### config.mk
export PLATFORM = asap7
export DESIGN_NAME = alu_sequencer
export DESIGN_NICKNAME = d
export VERILOG_FILES = /design/src/rtl/alu_sequencer_pkg.sv /design/src/rtl/alu_sequencer_btn_conditioner.sv /design/src/rtl/alu_sequencer.sv
export SDC_FILE = /design/constraint.sdc
export NUM_CORES = 1
export LEC_CHECK = 0
export ABC_AREA = 1
export BUFFER_PORTS_ARGS = -buffer_cell BUFx4_ASAP7_75t_R
export CORE_UTILIZATION = 59
export CORNER = BC
export CTS_CLUSTER_DIAMETER = 40
export CTS_CLUSTER_SIZE = 25
export DETAILED_ROUTE_END_ITERATION = 10
export GPL_TIMING_DRIVEN = 0
export PLACE_DENSITY_LB_ADDON = 0.05
export REMOVE_ABC_BUFFERS = 1
export SETUP_SLACK_MARGIN = 5.0
export SYNTH_ARGS = -nofsm -noshare
export SYNTH_HDL_FRONTEND = slang
export SYNTH_SLANG_ARGS = --single-unit
### constraint.sdc
# times in ps, capacitances in fF
create_clock -name i_clk -period 323 [get_ports i_clk]
set_input_delay 64.6 -clock i_clk [delete_from_list [all_inputs] [get_ports i_clk]]
set_output_delay 64.6 -clock i_clk [all_outputs]
set_load 1 [all_outputs]
### src/rtl/alu_sequencer_pkg.sv
// Shared definitions for the ALU front-end: opcode encodings, FSM states and
// an opcode legality check.
package alu_sequencer_pkg;

    localparam int unsigned OPCODE_W = 6;

    localparam logic [OPCODE_W-1:0] OP_ADD = 6'b100000;
    localparam logic [OPCODE_W-1:0] OP_SUB = 6'b100010;
    localparam logic [OPCODE_W-1:0] OP_AND = 6'b100100;
    localparam logic [OPCODE_W-1:0] OP_OR  = 6'b100101;
    localparam logic [OPCODE_W-1:0] OP_XOR = 6'b100110;
    localparam logic [OPCODE_W-1:0] OP_SRA = 6'b000011;
    localparam logic [OPCODE_W-1:0] OP_SRL = 6'b000010;
    localparam logic [OPCODE_W-1:0] OP_NOR = 6'b100111;

    typedef enum logic [1:0] {
        StIdle    = 2'd0,
        StExec    = 2'd1,
        StCapture = 2'd2,
        StDone    = 2'd3
    } state_e;

    function automatic logic is_valid_opcode(input logic [OPCODE_W-1:0] op);
        logic valid;
        valid = 1'b0;
        case (op)
            OP_ADD, OP_SUB, OP_AND, OP_OR,
            OP_XOR, OP_SRA, OP_SRL, OP_NOR: valid = 1'b1;
            default:                        valid = 1'b0;
        endcase
        return valid;
    endfunction

endpackage

### src/rtl/alu_sequencer_btn_conditioner.sv
// Push-button conditioner: 2-FF synchronizer, stability-counter debouncer and
// a single-cycle pulse on the debounced rising edge.
module alu_sequencer_btn_conditioner #(
    parameter int unsigned NB_DEBOUNCE = 20
) (
    input  logic i_clk,
    input  logic i_reset,
    input  logic i_btn,
    output logic o_pulse
);

    // Debounced level flips on the (2**NB_DEBOUNCE-1)-th consecutive differing sample.
    localparam logic [NB_DEBOUNCE-1:0] CntLast = NB_DEBOUNCE'(2 ** NB_DEBOUNCE - 2);

    logic [1:0]             sync_q;
    logic [NB_DEBOUNCE-1:0] cnt_q, cnt_d;
    logic                   db_q, db_d;
    logic                   db_prev_q;
    logic                   pulse_q;

    always_comb begin
        cnt_d = '0;
        db_d  = db_q;
        if (sync_q[1] != db_q) begin
            if (cnt_q == CntLast) begin
                db_d = sync_q[1];
            end else begin
                cnt_d = cnt_q + 1'b1;
            end
        end
    end

    always_ff @(posedge i_clk) begin
        if (i_reset) begin
            sync_q    <= '0;
            cnt_q     <= '0;
            db_q      <= 1'b0;
            db_prev_q <= 1'b0;
            pulse_q   <= 1'b0;
        end else begin
            sync_q    <= {sync_q[0], i_btn};
            cnt_q     <= cnt_d;
            db_q      <= db_d;
            db_prev_q <= db_q;
            pulse_q   <= db_q & ~db_prev_q;
        end
    end

    assign o_pulse = pulse_q;

endmodule

### src/rtl/alu_sequencer.sv
// Front-end controller for the board ALU: latches operands/opcode from the
// switches on conditioned button presses, sequences execution, captures results.
module alu_sequencer
    import alu_sequencer_pkg::*;
#(
    parameter int unsigned NB_DATA     = 8,
    parameter int unsigned NB_OPCODE   = 6,
    parameter int unsigned NB_DEBOUNCE = 20
) (
    input  logic                 i_clk,
    input  logic                 i_reset,
    input  logic [NB_DATA-1:0]   i_sw,
    input  logic                 i_btn_load_a,
    input  logic                 i_btn_load_b,
    input  logic                 i_btn_load_op,
    input  logic                 i_btn_exec,
    output logic [NB_DATA-1:0]   o_alu_op_1,
    output logic [NB_DATA-1:0]   o_alu_op_2,
    output logic [NB_OPCODE-1:0] o_alu_opcode,
    input  logic [NB_DATA-1:0]   i_alu_result,
    input  logic                 i_alu_carry,
    output logic [NB_DATA-1:0]   o_result,
    output logic                 o_carry,
    output logic [2:0]           o_loaded,
    output logic                 o_done,
    output logic                 o_error
);

    logic pulse_a, pulse_b, pulse_op, pulse_exec;

    alu_sequencer_btn_conditioner #(.NB_DEBOUNCE(NB_DEBOUNCE)) u_btn_a (
        .i_clk   (i_clk),
        .i_reset (i_reset),
        .i_btn   (i_btn_load_a),
        .o_pulse (pulse_a)
    );

    alu_sequencer_btn_conditioner #(.NB_DEBOUNCE(NB_DEBOUNCE)) u_btn_b (
        .i_clk   (i_clk),
        .i_reset (i_reset),
        .i_btn   (i_btn_load_b),
        .o_pulse (pulse_b)
    );

    alu_sequencer_btn_conditioner #(.NB_DEBOUNCE(NB_DEBOUNCE)) u_btn_op (
        .i_clk   (i_clk),
        .i_reset (i_reset),
        .i_btn   (i_btn_load_op),
        .o_pulse (pulse_op)
    );

    alu_sequencer_btn_conditioner #(.NB_DEBOUNCE(NB_DEBOUNCE)) u_btn_exec (
        .i_clk   (i_clk),
        .i_reset (i_reset),
        .i_btn   (i_btn_exec),
        .o_pulse (pulse_exec)
    );

    state_e               state_q, state_d;
    logic [NB_DATA-1:0]   op_1_q, op_1_d;
    logic [NB_DATA-1:0]   op_2_q, op_2_d;
    logic [NB_OPCODE-1:0] opcode_q, opcode_d;
    logic [NB_DATA-1:0]   result_q, result_d;
    logic                 carry_q, carry_d;
    logic [2:0]           loaded_q, loaded_d;
    logic                 error_q, error_d;
    logic                 any_load;

    assign any_load = pulse_a | pulse_b | pulse_op;

    always_comb begin
        state_d  = state_q;
        op_1_d   = op_1_q;
        op_2_d   = op_2_q;
        opcode_d = opcode_q;
        result_d = result_q;
        carry_d  = carry_q;
        loaded_d = loaded_q;
        error_d  = error_q;

        if (pulse_a) begin
            op_1_d      = i_sw;
            loaded_d[0] = 1'b1;
        end
        if (pulse_b) begin
            op_2_d      = i_sw;
            loaded_d[1] = 1'b1;
        end
        if (pulse_op) begin
            opcode_d    = i_sw[NB_OPCODE-1:0];
            loaded_d[2] = 1'b1;
        end

        // Any load aborts an in-flight run and swallows a coincident exec.
        if (any_load) begin
            error_d = 1'b0;
            state_d = StIdle;
        end else begin
            unique case (state_q)
                StIdle: begin
                    if (pulse_exec) begin
                        if (loaded_q == 3'b111 && is_valid_opcode(opcode_q)) begin
                            state_d = StExec;
                        end else begin
                            error_d = 1'b1;
                        end
                    end
                end
                StExec: begin
                    state_d = StCapture;
                end
                StCapture: begin
                    result_d = i_alu_result;
                    carry_d  = (opcode_q == OP_ADD) ? i_alu_carry : 1'b0;
                    state_d  = StDone;
                end
                StDone: begin
                    if (pulse_exec) begin
                        state_d = StExec;
                    end
                end
                default: state_d = StIdle;
            endcase
        end
    end

    always_ff @(posedge i_clk) begin
        if (i_reset) begin
            state_q  <= StIdle;
            op_1_q   <= '0;
            op_2_q   <= '0;
            opcode_q <= '0;
            result_q <= '0;
            carry_q  <= 1'b0;
            loaded_q <= '0;
            error_q  <= 1'b0;
        end else begin
            state_q  <= state_d;
            op_1_q   <= op_1_d;
            op_2_q   <= op_2_d;
            opcode_q <= opcode_d;
            result_q <= result_d;
            carry_q  <= carry_d;
            loaded_q <= loaded_d;
            error_q  <= error_d;
        end
    end

    assign o_alu_op_1   = op_1_q;
    assign o_alu_op_2   = op_2_q;
    assign o_alu_opcode = opcode_q;
    assign o_result     = result_q;
    assign o_carry      = carry_q;
    assign o_loaded     = loaded_q;
    assign o_done       = (state_q == StDone);
    assign o_error      = error_q;

endmodule

-- Word level (Yosys, flattened, before mapping)
Index checks and enable logic that the tools add are counted.
Widths: inputs -> output; s select.
- bits in registers: 137
- input bits: 23
- word-level logic and storage cells: 97
- add/sub/neg operators: 4
- equality and inequality tests: 23
- muxes and demuxes: 9
- bitwise logic cells: 16
- reduce and logical (&&, ||, !) cells: 15
- operators with widths (operator ; number):
    $add 20x1->20 const B ; 4
    $eq 20x20->1 const B ; 4
    $eq 6x6->1 const B ; 6
    $eq 6x2->1 const B ; 2
    $reduce_or 3->1 ; 4
    $not 1->1 ; 10
    $reduce_and 2->1 ; 5
    $pmux 2 s4 ; 1
    $reduce_or 8->1 ; 1
    $mux 2 ; 3
    $reduce_and 3->1 ; 2
    $mux 1 ; 5
    $and 1x1->1 ; 4
    $eq 2x2->1 const B ; 2
    $ne 1x1->1 ; 4
    $ne 2x1->1 const B ; 2
    $eq 3x3->1 const B ; 1
    $eq 2x1->1 const B ; 1
    $logic_not 2->1 ; 1
    $ne 2x2->1 const B ; 1
    $or 1x1->1 ; 2
    $reduce_or 2->1 ; 1
    $logic_and 1x1->1 ; 1

-- Depth between registers and ports, before layout
Gate-level depths: netlist of the first run.
- depth in word-level cells: 10
- gate-level depth with buffers: 8
- depth with buffers taken out: 8

-- Cells and area by module
A second synthesis of the first run with hierarchy kept.
- cell total of the unflattened synthesis: 817
- area, all modules: 109.437 sq um
- modules (own cells, without submodules) (module ; instances ; cells an instance ; area an instance (sq um)):
    alu_sequencer_btn_conditioner ; 4 ; 157 ; 21.389
    alu_sequencer ; 1 ; 189 ; 23.882

-- Worst setup path before layout of the first run
Ideal clock, no wire load.
- path kind: input to register
- start point: input port i_reset
- end point: register u_btn_a.cnt_q[7]
- arrival time: 190.2 ps
- required time: 307.9 ps
- setup slack: 117.7 ps
- cell stages on the path: 7
- buffers on the path: 2
- path through: BUFx6f INVx5 OAI21x1 AO21x1 AOI21x1 BUFx6f AND3x4
- longest elaborated chain between the ends: 1
- RTL lines (item ; line ; RTL):
    start: declaration ; alu_sequencer.sv:11 ; input logic i_reset,
    $reduce_or 3->1 (no source line) ; n/a ;
    end signal: assignment ; alu_sequencer_btn_conditioner.sv:42 ; cnt_q <= cnt_d;
    end: declaration ; alu_sequencer_btn_conditioner.sv:16 ; logic [NB_DEBOUNCE-1:0] cnt_q, cnt_d;
Every way passes these cells.
A chain may end at the register's enable or synchronous reset.

-- Worst setup path in the final report of the first run
- start point: input port i_reset
- end point: register u_btn_exec.cnt_q[16]
- longest elaborated chain between the ends: 1
- RTL lines (item ; line):
    $reduce_or 3->1 (no source line) ; n/a
    end signal: assignment ; alu_sequencer_btn_conditioner.sv:42
    end: declaration ; alu_sequencer_btn_conditioner.sv:16
Every way passes these cells.

==> results of run 1 <==
-- cells by family after synthesis --
logic type / after synthesis / share of synthesized area [%]
and+or+nand+nor: 322 / 33.2
DFF: 137 / 41.2
buffers and inverters: 131 / 6.81
AOI/OAI and AO/OA: 130 / 14.5
xor gates and xnor gates: 26 / 4.30
-- worst max path at each step --
stage | from | to | slack (ps) | cells after the start
final | i_reset | u_btn_exec.cnt_q[16] | 96 | 7
after global routing | u_btn_a.cnt_q[11] | u_btn_a.cnt_q[16] | 89 | 6
after CTS | u_btn_a.cnt_q[11] | u_btn_a.cnt_q[16] | 100 | 6
after detailed placement | i_reset | u_btn_a.cnt_q[16] | 43 | 7
after global placement | i_reset | u_btn_a.cnt_q[16] | 45 | 7
after floorplan | i_reset | u_btn_a.cnt_q[11] | 104 | 6
-- metrics by stage --
step	util, %	worst slack, ps	hold slack [ps]	cells
finish	67.9	96.5	20.2	916
global route	67.9	89.2	15.8	916
CTS	67.9	99.7	19.6	916
detailed placement	64.5	42.9	33.2	885
global placement	64.5	44.9	33.1	885
floorplan	-	104	32.4	733
-- where the power goes --
group	switching, uW	internal, uW
Combinational	19.4	19.8
Clock	252	448
Sequential	1.95	643
Total	273	1110
-- final cells by class --
type	count	area (sq um)	area share, %
Sequential cell	137	39.9	36.4
Clock buffer	27	5.19	4.73
Multi-Input combinational cell	478	50.4	45.9
Inverter	118	5.31	4.83
Timing Repair Buffer	58	5.92	5.39
Clock inverter	4	0.292	0.266
Tap cell	94	2.74	2.50
-- cells in the final DEF, fill, tap and decap left out, types with 6 or more instances in the layout --
master | Yosys | final
AND2x2 | 45 | 45
AND3x1 | 24 | 24
AND3x4 | 8 | 8
AO21x1 | 11 | 11
AOI21x1 | 34 | 34
BUFx10 | 0 | 16
BUFx4 | 0 | 59
DFFHQNx1 | 137 | 137
INVx1 | 111 | 111
INVx2 | 6 | 6
NAND2x1 | 82 | 82
NAND3x1 | 19 | 19
NOR2x1 | 105 | 105
NOR2x2 | 7 | 7
NOR3x1 | 13 | 13
OA21x2 | 55 | 55
OAI21x1 | 29 | 29
XNOR2x2 | 10 | 10
XOR2x2 | 16 | 16
-- worst reg2reg max path, stage by stage (launching register included) --
cell and delay (ps):
DFFHQNx1 50, NOR2x2 20, NAND2x1 20, NOR2x2 18, AOI21x1 59, INVx2 32
AOI21x1 15
-- flip-flops by register name (all words and copies together) (netlist names), 2 cells and up --
name and cells:
o_loaded 3, u_btn_op.cnt_q 20, o_result 8, state_q 2, o_alu_opcode 6, o_alu_op_1 8
u_btn_b.sync_q 2, u_btn_a.sync_q 2, o_alu_op_2 8, u_btn_a.cnt_q 20, u_btn_exec.sync_q 2, u_btn_b.cnt_q 20
u_btn_op.sync_q 2, u_btn_exec.cnt_q 20
-- routing by layer --
layer / vias up / GRT usage (%)
M1: 2457 / -
M2: 3061 / 20.3
M3: 190 / 16.8
M4: 36 / 2.94
M5: 3 / 2.39
M6: 0 / 0
M7: - / 0
==> summary.txt, run 1 <==
Worst setup path
  – CP Capture Type: register
  – CP most frequent cell: AOI21x1
  – Delay of the slowest critical-path stage: 41 ps
  – Critical path class: in -> reg
  – Worst reg2reg setup slack: 100 ps
  – Critical Path Source Type: input pin
  – R2R Path Start: u_btn_a.cnt_q[11]
  – Reg-to-reg endpoint: u_btn_a.cnt_q[16]
  – Arr. time, crit path: 272 ps
  – Slowest CP cell: AOI21x1
  – Worst-case reg-to-reg path depth: 6
  – Crit path max fanout: 46
  – CP bufs+invs: 3
  – Critical path, cell by cell: BUFx4, INVx5, OAI21x1, AO21x1, AOI21x1, INVx2, AOI21x1
  – Cell family with most CP delay: compound AO/OA/AOI/OAI gates
  – Worst EP required: 368 ps

Route
  – Vias: 5,747
  – M3 WL post-DR: a little under 700 microns
  – Drt drc: 0
  – DRT iter0 DRCs: 72
  – M4 routed WL: about 120 microns
  – Max layer used: M6
  – WL M2: between 600 and 700 microns
  – First drt pass iteration count: 4
  – Via/cell ratio: 6.27
  – ANT nets after route: 0
  – Routed WL: 1450 microns
  – Average wire per standard cell: around 1.6 microns

Placed design
  – Dpl hpwl: 1110 microns
  – RePlAce Congestion: 0.557
  – Placed Area: about 100 sq um
  – Port-buffer cells: 58

Clock tree
  – CTS H-tree depth: 4
  – Clk Latency, worst-skew pair: 62 ps
  – Clk root buf: BUFx4
  – TritonCTS Buffers: 17
  – Post-CTS Hold Buffers: 0
  – Clock Path Buffers: 2
  – Cts repair resizes: 0
  – Clk pin slew, worst setup/hold paths: between 10 and 15 ps
  – Postcts setup bufs: 0
  – CTS tree: done
  – TritonCTS Sinks: 137

Timing
  – Hold Vio Cnt, Final: 0
  – Measured slew at the worst slew-check pin: ~120 ps
  – Final Skew: around 3.8 ps
  – Setup TNS: 0 ps
  – Minimum clock period: around 230 ps
  – Tcrit/Tclk final: between 70% and 80%
  – Final setup fails: 0
  – Slew Viols, Final: 0
  – RSZ-0062 raised after global routing: no
  – FMAX: about 4400 MHz
  – Slew headroom: 61.0%

Run
  – # Max-Cap Violations: 0

Floorplan
  – Die Wd: ~15 microns
  – Core footprint: 162 sq um
  – FP Rows: 47
  – Die area: 220 sq um
  – Initial core utilization: 59.9%
  – Chip height: 14.8 microns
  – Ports: 59

Global routing
  – Total gr overflow: 0
  – First-pass GRT wire length: 2460 microns
  – GRT Util Overall: 8.66%
  – Vias in the first global route: around 5.6k
  – Largest net degree at the start of global routing: 47

Synth
  – Top post-synthesis cells by count: 137 x DFFHQNx1, 111 x INVx1, 105 x NOR2x1
  – Area share of the largest cell type after synthesis: 41.2%
  – YS warnings: 1
  – Synth top area cells: DFFHQNx1 41%, NOR2x1 9.5%, NAND2x1 7.4%, OA21x2 5.8%, INVx1 5.0%
  – Synth Area per Inst: approximately 0.13 sq um
  – Cell with the most instances after synthesis: DFFHQNx1
  – Synth Register Bits: between 100 and 150
  – Ys async rst share: 0%
  – Register area share after synthesis: 41.2%
  – Syn Inst Count: between 700 and 800
  – Distinct cells, synth: 28
  – Area leader, netlist: DFFHQNx1
  – Main synth FF type: DFFHQNx1
  – Synthesized cell area: 96.9 sq um

Power
  – Total power: approximately 1400 uW
  – Leak Pwr: 0.0675 uW
  – Power Dens Cells: 12,600 nW/um^2
  – Maximum VDD drop: 0.00487 V

Worst hold path
  – Worst hold path type: in -> reg
  – Hold path depth: 2
  – Worst Hold Endpoint: u_btn_b.sync_q[0]
  – Hold_sp: i_btn_load_b

Final layout
  – Antenna cells: 0
  – Layout area overhead: 13.3%
  – Share of cells above drive strength 1: between 30% and 40%
  – Layout Nets: 833
  – Fillers: roughly 850
  – Final Instance Area: approximately 110 sq um

Status
  – Status: complete, no violations
Note: power is estimated with default switching activity, not from simulation.
==> inputs of run 2 (changes only) <==
==> constraint.sdc (replaced) <==
# times in ps, capacitances in fF
create_clock -name i_clk -period 220 [get_ports i_clk]
set_input_delay 44 -clock i_clk [delete_from_list [all_inputs] [get_ports i_clk]]
set_output_delay 44 -clock i_clk [all_outputs]
set_load 1 [all_outputs]
==> run 2 against run 1 <==
Against the previous run:
- sequential share of layout area down 0.72 points
- core utilization rose by 1.4 points
- hold slack lost 15 ps
- wire length is 1.4% higher
- global-route usage grew 0.078 points
- total power grew 47%
- combinational power grew 69%
- largest cell class unchanged
==> summary.txt, run 2 (synthesized netlist as in run 1, its figures left out) <==
Timing
  – FMAX: 5190 MHz
  – Slew headroom: 71.8%
  – Minimum clock period: around 190 ps
  – Hold Vio Cnt, Final: 0
  – Tcrit/Tclk final: 87.7%
  – Final Skew: 3.73 ps
  – Final setup fails: 0
  – Slew Viols, Final: 0
  – Measured slew at the worst slew-check pin: 90.3 ps
  – RSZ-0062 raised after global routing: no

Global routing
  – Top Usage Layer GRT: M2
  – GRT Util Overall: 8.74%
  – Total gr overflow: 0
  – M2 Use GR: between 20% and 30%
  – GR Util M3: 17.0%
  – Vias in the first global route: 5,607
  – M4 usage in global routing: 3.03%
  – First-pass GRT wire length: ~2500 microns
  – Largest net degree at the start of global routing: 47

Floorplan
  – Initial core utilization: 59.9%
  – Ports: 59
  – Die Wd: approximately 15 microns
  – Core footprint: between 150 and 200 sq um
  – Die area: 220 sq um
  – Chip height: 14.8 microns
  – FP Rows: 47

Worst setup path
  – Arr. time, crit path: 244 ps
  – Critical Path Source Type: register
  – Worst-case reg-to-reg path depth: 6
  – CP Capture Type: register
  – Critical path launch point: u_btn_b.cnt_q[12]
  – Critical path class: reg -> reg
  – Worst EP required: 272 ps
  – R2R Path Start: u_btn_b.cnt_q[12]
  – Crit path max fanout: 7

Final layout
  – Final Non-Filler Cells: 940
  – Layout Nets: 857
  – Layout Utilization: 69.3%
  – Commonest cells after routing, fill and taps aside: 137 x DFFHQNx1, 111 x INVx1, 105 x NOR2x1, 82 x NAND2x1, 59 x BUFx4
  – Share of cells above drive strength 1: 32.0%
  – Layout area overhead: 15.5%
  – Fillers: around 840
  – Antenna cells: 0
  – Commonest non-fill, non-tap cell in the layout: DFFHQNx1

Power
  – Maximum VDD drop: 0.00716 V
  – Leak Pwr: between 0.06 and 0.07 uW
  – Power Dens Cells: around 18,000 nW/um^2

Clock tree
  – Clk pin slew, worst setup/hold paths: 11 ps
  – TritonCTS Buffers: 17
  – Clock Path Buffers: 2
  – CTS H-tree depth: 4
  – Clk Latency, worst-skew pair: 62 ps
  – TritonCTS Sinks: 137
  – CTS tree: done
  – Clk root buf: BUFx4

Route
  – Vias: 5,783
  – Via/cell ratio: just over 6
  – First drt pass iteration count: 3
  – Routed WL: 1470 microns
  – ANT nets after route: 0
  – DRT iter0 DRCs: 88
  – Average wire per standard cell: about 1.6 microns
  – Drt drc: 0

Run
  – # Max-Cap Violations: 0

Worst hold path
  – Hold_sp: i_reset
  – Worst hold path type: in -> reg
  – Hold path depth: 2

Placed design
  – Port-buffer cells: 58
  – Dpl hpwl: 1110 microns
  – RePlAce Congestion: 0.557
  – Placed insts: 885

Status
  – Status: complete, no violations
run 2: cell types whose count changed in the layout (fill, tap and decap cells not counted):
cell	change
BUFx2	+12
BUFx6f	+5
BUFx3	+7
run 2: what timing repair did:
action | CTS | global route
hold buffers | 2 | 10
setup buffers | 8 | 4
endpoints found under the hold margin | 2 | 10
setup endpoints to repair | 11 | 2
pin swaps | 3 | 1
resized for setup | 0 | 0
run 2: cell type report:
cell class	instances	area (sq um)	share of cell area [%]
Multi-Input combinational cell	478	50.4	45.0
Sequential cell	137	39.9	35.7
Timing Repair Buffer	82	8.14	7.26
Inverter	118	5.31	4.74
Clock buffer	27	5.19	4.63
Tap cell	94	2.74	2.45
Clock inverter	4	0.292	0.260
run 2: layer usage:
layer	share of wire (%)	wire length, microns
M6	0	0
M5	2.2	32
M7	0	0
M3	47	688
M4	8.4	123
M2	42	623
run 2: path summary, 6_finish.rpt:
| kind | end | slack (ps) |
|---|---|---|
| setup / recovery | u_btn_b.cnt_q[13] | 27 |
| setup reg to reg | u_btn_b.cnt_q[13] | 27 |
| hold / removal | u_btn_exec.sync_q[1] | 6 |
| hold reg to reg | u_btn_exec.sync_q[1] | 31 |
run 2: power breakdown:
group | internal [uW] | total [uW] | switching, uW | leakage (uW)
combinational | 35.7 | 66.4 | 30.6 | 0.0419
clock | 658 | 1030 | 369 | 0.00508
sequential | 944 | 947 | 2.85 | 0.0226
run 2: critical path, cell delays in order, from the launching register on:
cell and delay (ps):
DFFHQNx1 50, NOR2x2 21, NAND3x1 21, NOR2x2 18, AOI21x1 30, BUFx6f 22, AND3x1 19
run 2: through the flow:
stage	setup TNS [ps]	hold slack (ps)	setup slack, ps	area (sq um)	power [uW]
after floorplan	0	32.4	19.5	95.6	1010
after global placement	-1409	33.1	-37.5	104	1030
after detailed placement	-1566	33.2	-39.5	104	1030
after CTS	0	0.0544	11.7	111	2050
after global routing	0	2.81	18.6	112	2090
final	0	5.61	27.2	112	2040
==> inputs of run 3 (changes only) <==
--- a/config.mk
+++ b/config.mk
@@ -14,7 +14,6 @@
 export DETAILED_ROUTE_END_ITERATION = 10
 export GPL_TIMING_DRIVEN = 0
 export PLACE_DENSITY_LB_ADDON = 0.05
-export REMOVE_ABC_BUFFERS = 1
 export SETUP_SLACK_MARGIN = 5.0
 export SYNTH_ARGS = -nofsm -noshare
 export SYNTH_HDL_FRONTEND = slang
==> run 3 against run 2 <==
Against the previous run:
- count of clock-buffer cells in the layout rose by 3
- total power rose by 2.7%
- via count fell by 0.21%
- critical path depth did not move
- clock power rose by 6%
- combinational power fell by 5.4%
- cell count fell by 0.43%
- first-iteration DRC count fell by 11%
- critical path type unchanged
==> summary.txt, run 3 (synthesized netlist as in run 1, its figures left out) <==
Timing
  – Min Hold Slack: roughly 2.9 ps
  – Final Skew: between 3 and 4 ps
  – Slew Viols, Final: 0
  – FMAX: 4910 MHz
  – Hold Vio Cnt, Final: 0
  – Setup ws final: 16.5 ps
  – Final setup fails: 0
  – RSZ-0062 raised after global routing: no
  – Minimum clock period: 203 ps
  – Measured slew at the worst slew-check pin: 66.9 ps
  – Setup TNS: 0 ps
  – Slew headroom: between 70 and 80%
  – Tcrit/Tclk final: slightly above 90%

Route
  – M3 WL post-DR: 701 microns
  – Average wire per standard cell: roughly 1.6 microns
  – M4 routed WL: between 100 and 150 microns
  – WL M2: around 610 microns
  – Max layer used: M5
  – DRT iter0 DRCs: 78
  – ANT nets after route: 0
  – Via/cell ratio: around 6.2
  – First drt pass iteration count: 4
  – Drt drc: 0
  – Routed WL: about 1500 microns
  – Vias: 5,771

Worst setup path
  – Critical path class: reg -> reg
  – Crit path max fanout: 10
  – Critical path launch point: u_btn_a.cnt_q[11]
  – Reg-to-reg endpoint: u_btn_a.cnt_q[1]
  – Worst reg2reg setup slack: 17 ps
  – R2R Path Start: u_btn_a.cnt_q[11]
  – Critical Path Source Type: register
  – CP Capture Type: register
  – Arr. time, crit path: 256 ps
  – Worst-case reg-to-reg path depth: 6
  – Worst EP required: 273 ps

Global routing
  – First-pass GRT wire length: roughly 2500 microns
  – Vias in the first global route: 5,691
  – GRT Util Overall: 8.67%
  – Largest net degree at the start of global routing: 17
  – Total gr overflow: 0

Final layout
  – Commonest non-fill, non-tap cell in the layout: DFFHQNx1
  – Share of cells above drive strength 1: 31.7%
  – Layout area overhead: 15.4%
  – Layout Utilization: 69.2%
  – Fillers: 859
  – Antenna cells: 0
  – Layout Nets: 852
  – Commonest cells after routing, fill and taps aside: 137 x DFFHQNx1, 111 x INVx1, 105 x NOR2x1, 82 x NAND2x1, 58 x BUFx4

Worst hold path
  – Worst hold path type: in -> reg
  – Hold path depth: 3
  – Hold_sp: i_alu_result[0]
  – Worst Hold Endpoint: o_result[0]

Floorplan
  – Die Wd: 14.8 microns
  – Ports: 59
  – Die area: 220 sq um
  – Core footprint: between 150 and 200 sq um
  – Initial core utilization: 59.9%
  – FP Rows: 47
  – Chip height: between 10 and 15 microns

Clock tree
  – CTS tree: done
  – Cts repair resizes: 0
  – TritonCTS Buffers: 17
  – Clk Latency, worst-skew pair: slightly above 60 ps
  – TritonCTS Sinks: 137
  – Clock Path Buffers: 2
  – CTS H-tree depth: 4
  – Clk pin slew, worst setup/hold paths: ~11 ps
  – Clk root buf: BUFx4

Placed design
  – Port-buffer cells: 57
  – Dpl hpwl: ~1100 microns
  – Place WS: between 15 and 20 ps
  – RePlAce Congestion: 0.562

Power
  – Sw Ratio: 19.1%
  – Maximum VDD drop: approximately 0.0057 V
  – Comb power frac: 3.0%
  – Leak Pwr: 0.0697 uW
  – Internal power contribution: 1700 uW
  – Power Dens Cells: 18,700 nW/um^2
  – Sequential Power Share: around 45%
  – P_sw: about 400 uW
  – Total power: 2100 uW
  – Clock power share: between 50% and 60%

Run
  – # Max-Cap Violations: 0

Synth
  – Synth Net Count: 769

Status
  – Status: complete, no violations
run 3: changes by cell type in the layout (fill, tap and decap cells not counted), sizes merged:
cell / delta
INV: -2
BUF: -2
run 3: layout make-up:
class                           count  area [sq um]  area share, %
Multi-Input combinational cell    478          50.4           45.0
Sequential cell                   137          39.9           35.7
Timing Repair Buffer               64          6.33           5.66
Clock buffer                       30          5.73           5.12
Inverter                          118          5.31           4.74
Tap cell                           94          2.74           2.45
Buffer                             13          1.30           1.16
Clock inverter                      2         0.146          0.130
run 3: repair_timing:
| action | 4_1_cts | 5_1_grt |
|---|---|---|
| hold buffers | 4 | 3 |
| endpoints found under the hold margin | 11 | 3 |
| setup buffers | 0 | 0 |
| setup endpoints to repair | 0 | 0 |
run 3: worst max-delay path by stage:
stage | end | slack, ps | cells after the start
2_1_floorplan | u_btn_a.cnt_q[7] | 30 | 6
4_1_cts | u_btn_a.cnt_q[2] | 19 | 6
3_5_place_dp | u_btn_a.cnt_q[1] | 15 | 6
5_1_grt | u_btn_a.cnt_q[1] | 10 | 6
3_3_place_gp | u_btn_a.cnt_q[1] | 16 | 6
6_report | u_btn_a.cnt_q[1] | 17 | 6
run 3: worst max-delay path, cell delays in order (launching register included):
cell	delay, ps
DFFHQNx1	50
NOR2x2	19
NAND2x1	20
NOR2x2	19
AOI21x1	35
BUFx6f	25
AND3x4	21
run 3: routing by layer:
layer	vias to the layer above	track usage [%]
M1	2496	-
M2	3080	19.4
M3	170	17.5
M4	25	2.96
M5	0	2.49
M6	0	0
M7	-	0
run 3: per-stage QoR:
step	instance area, sq um	instances
floorplan	96.9	746
global placement	106	897
detailed placement	106	897
CTS	112	933
global route	112	936
finish	112	936
run 3: power by group through the flow:
stage / clock [uW] / sequential, uW / combinational (uW)
after global placement: 0 / 975 / 59.8
after detailed placement: 0 / 975 / 60.2
after CTS: 1100 / 947 / 61.9
after floorplan: 0 / 975 / 39.8
final: 1090 / 947 / 62.8
after global routing: 1130 / 946 / 65.6
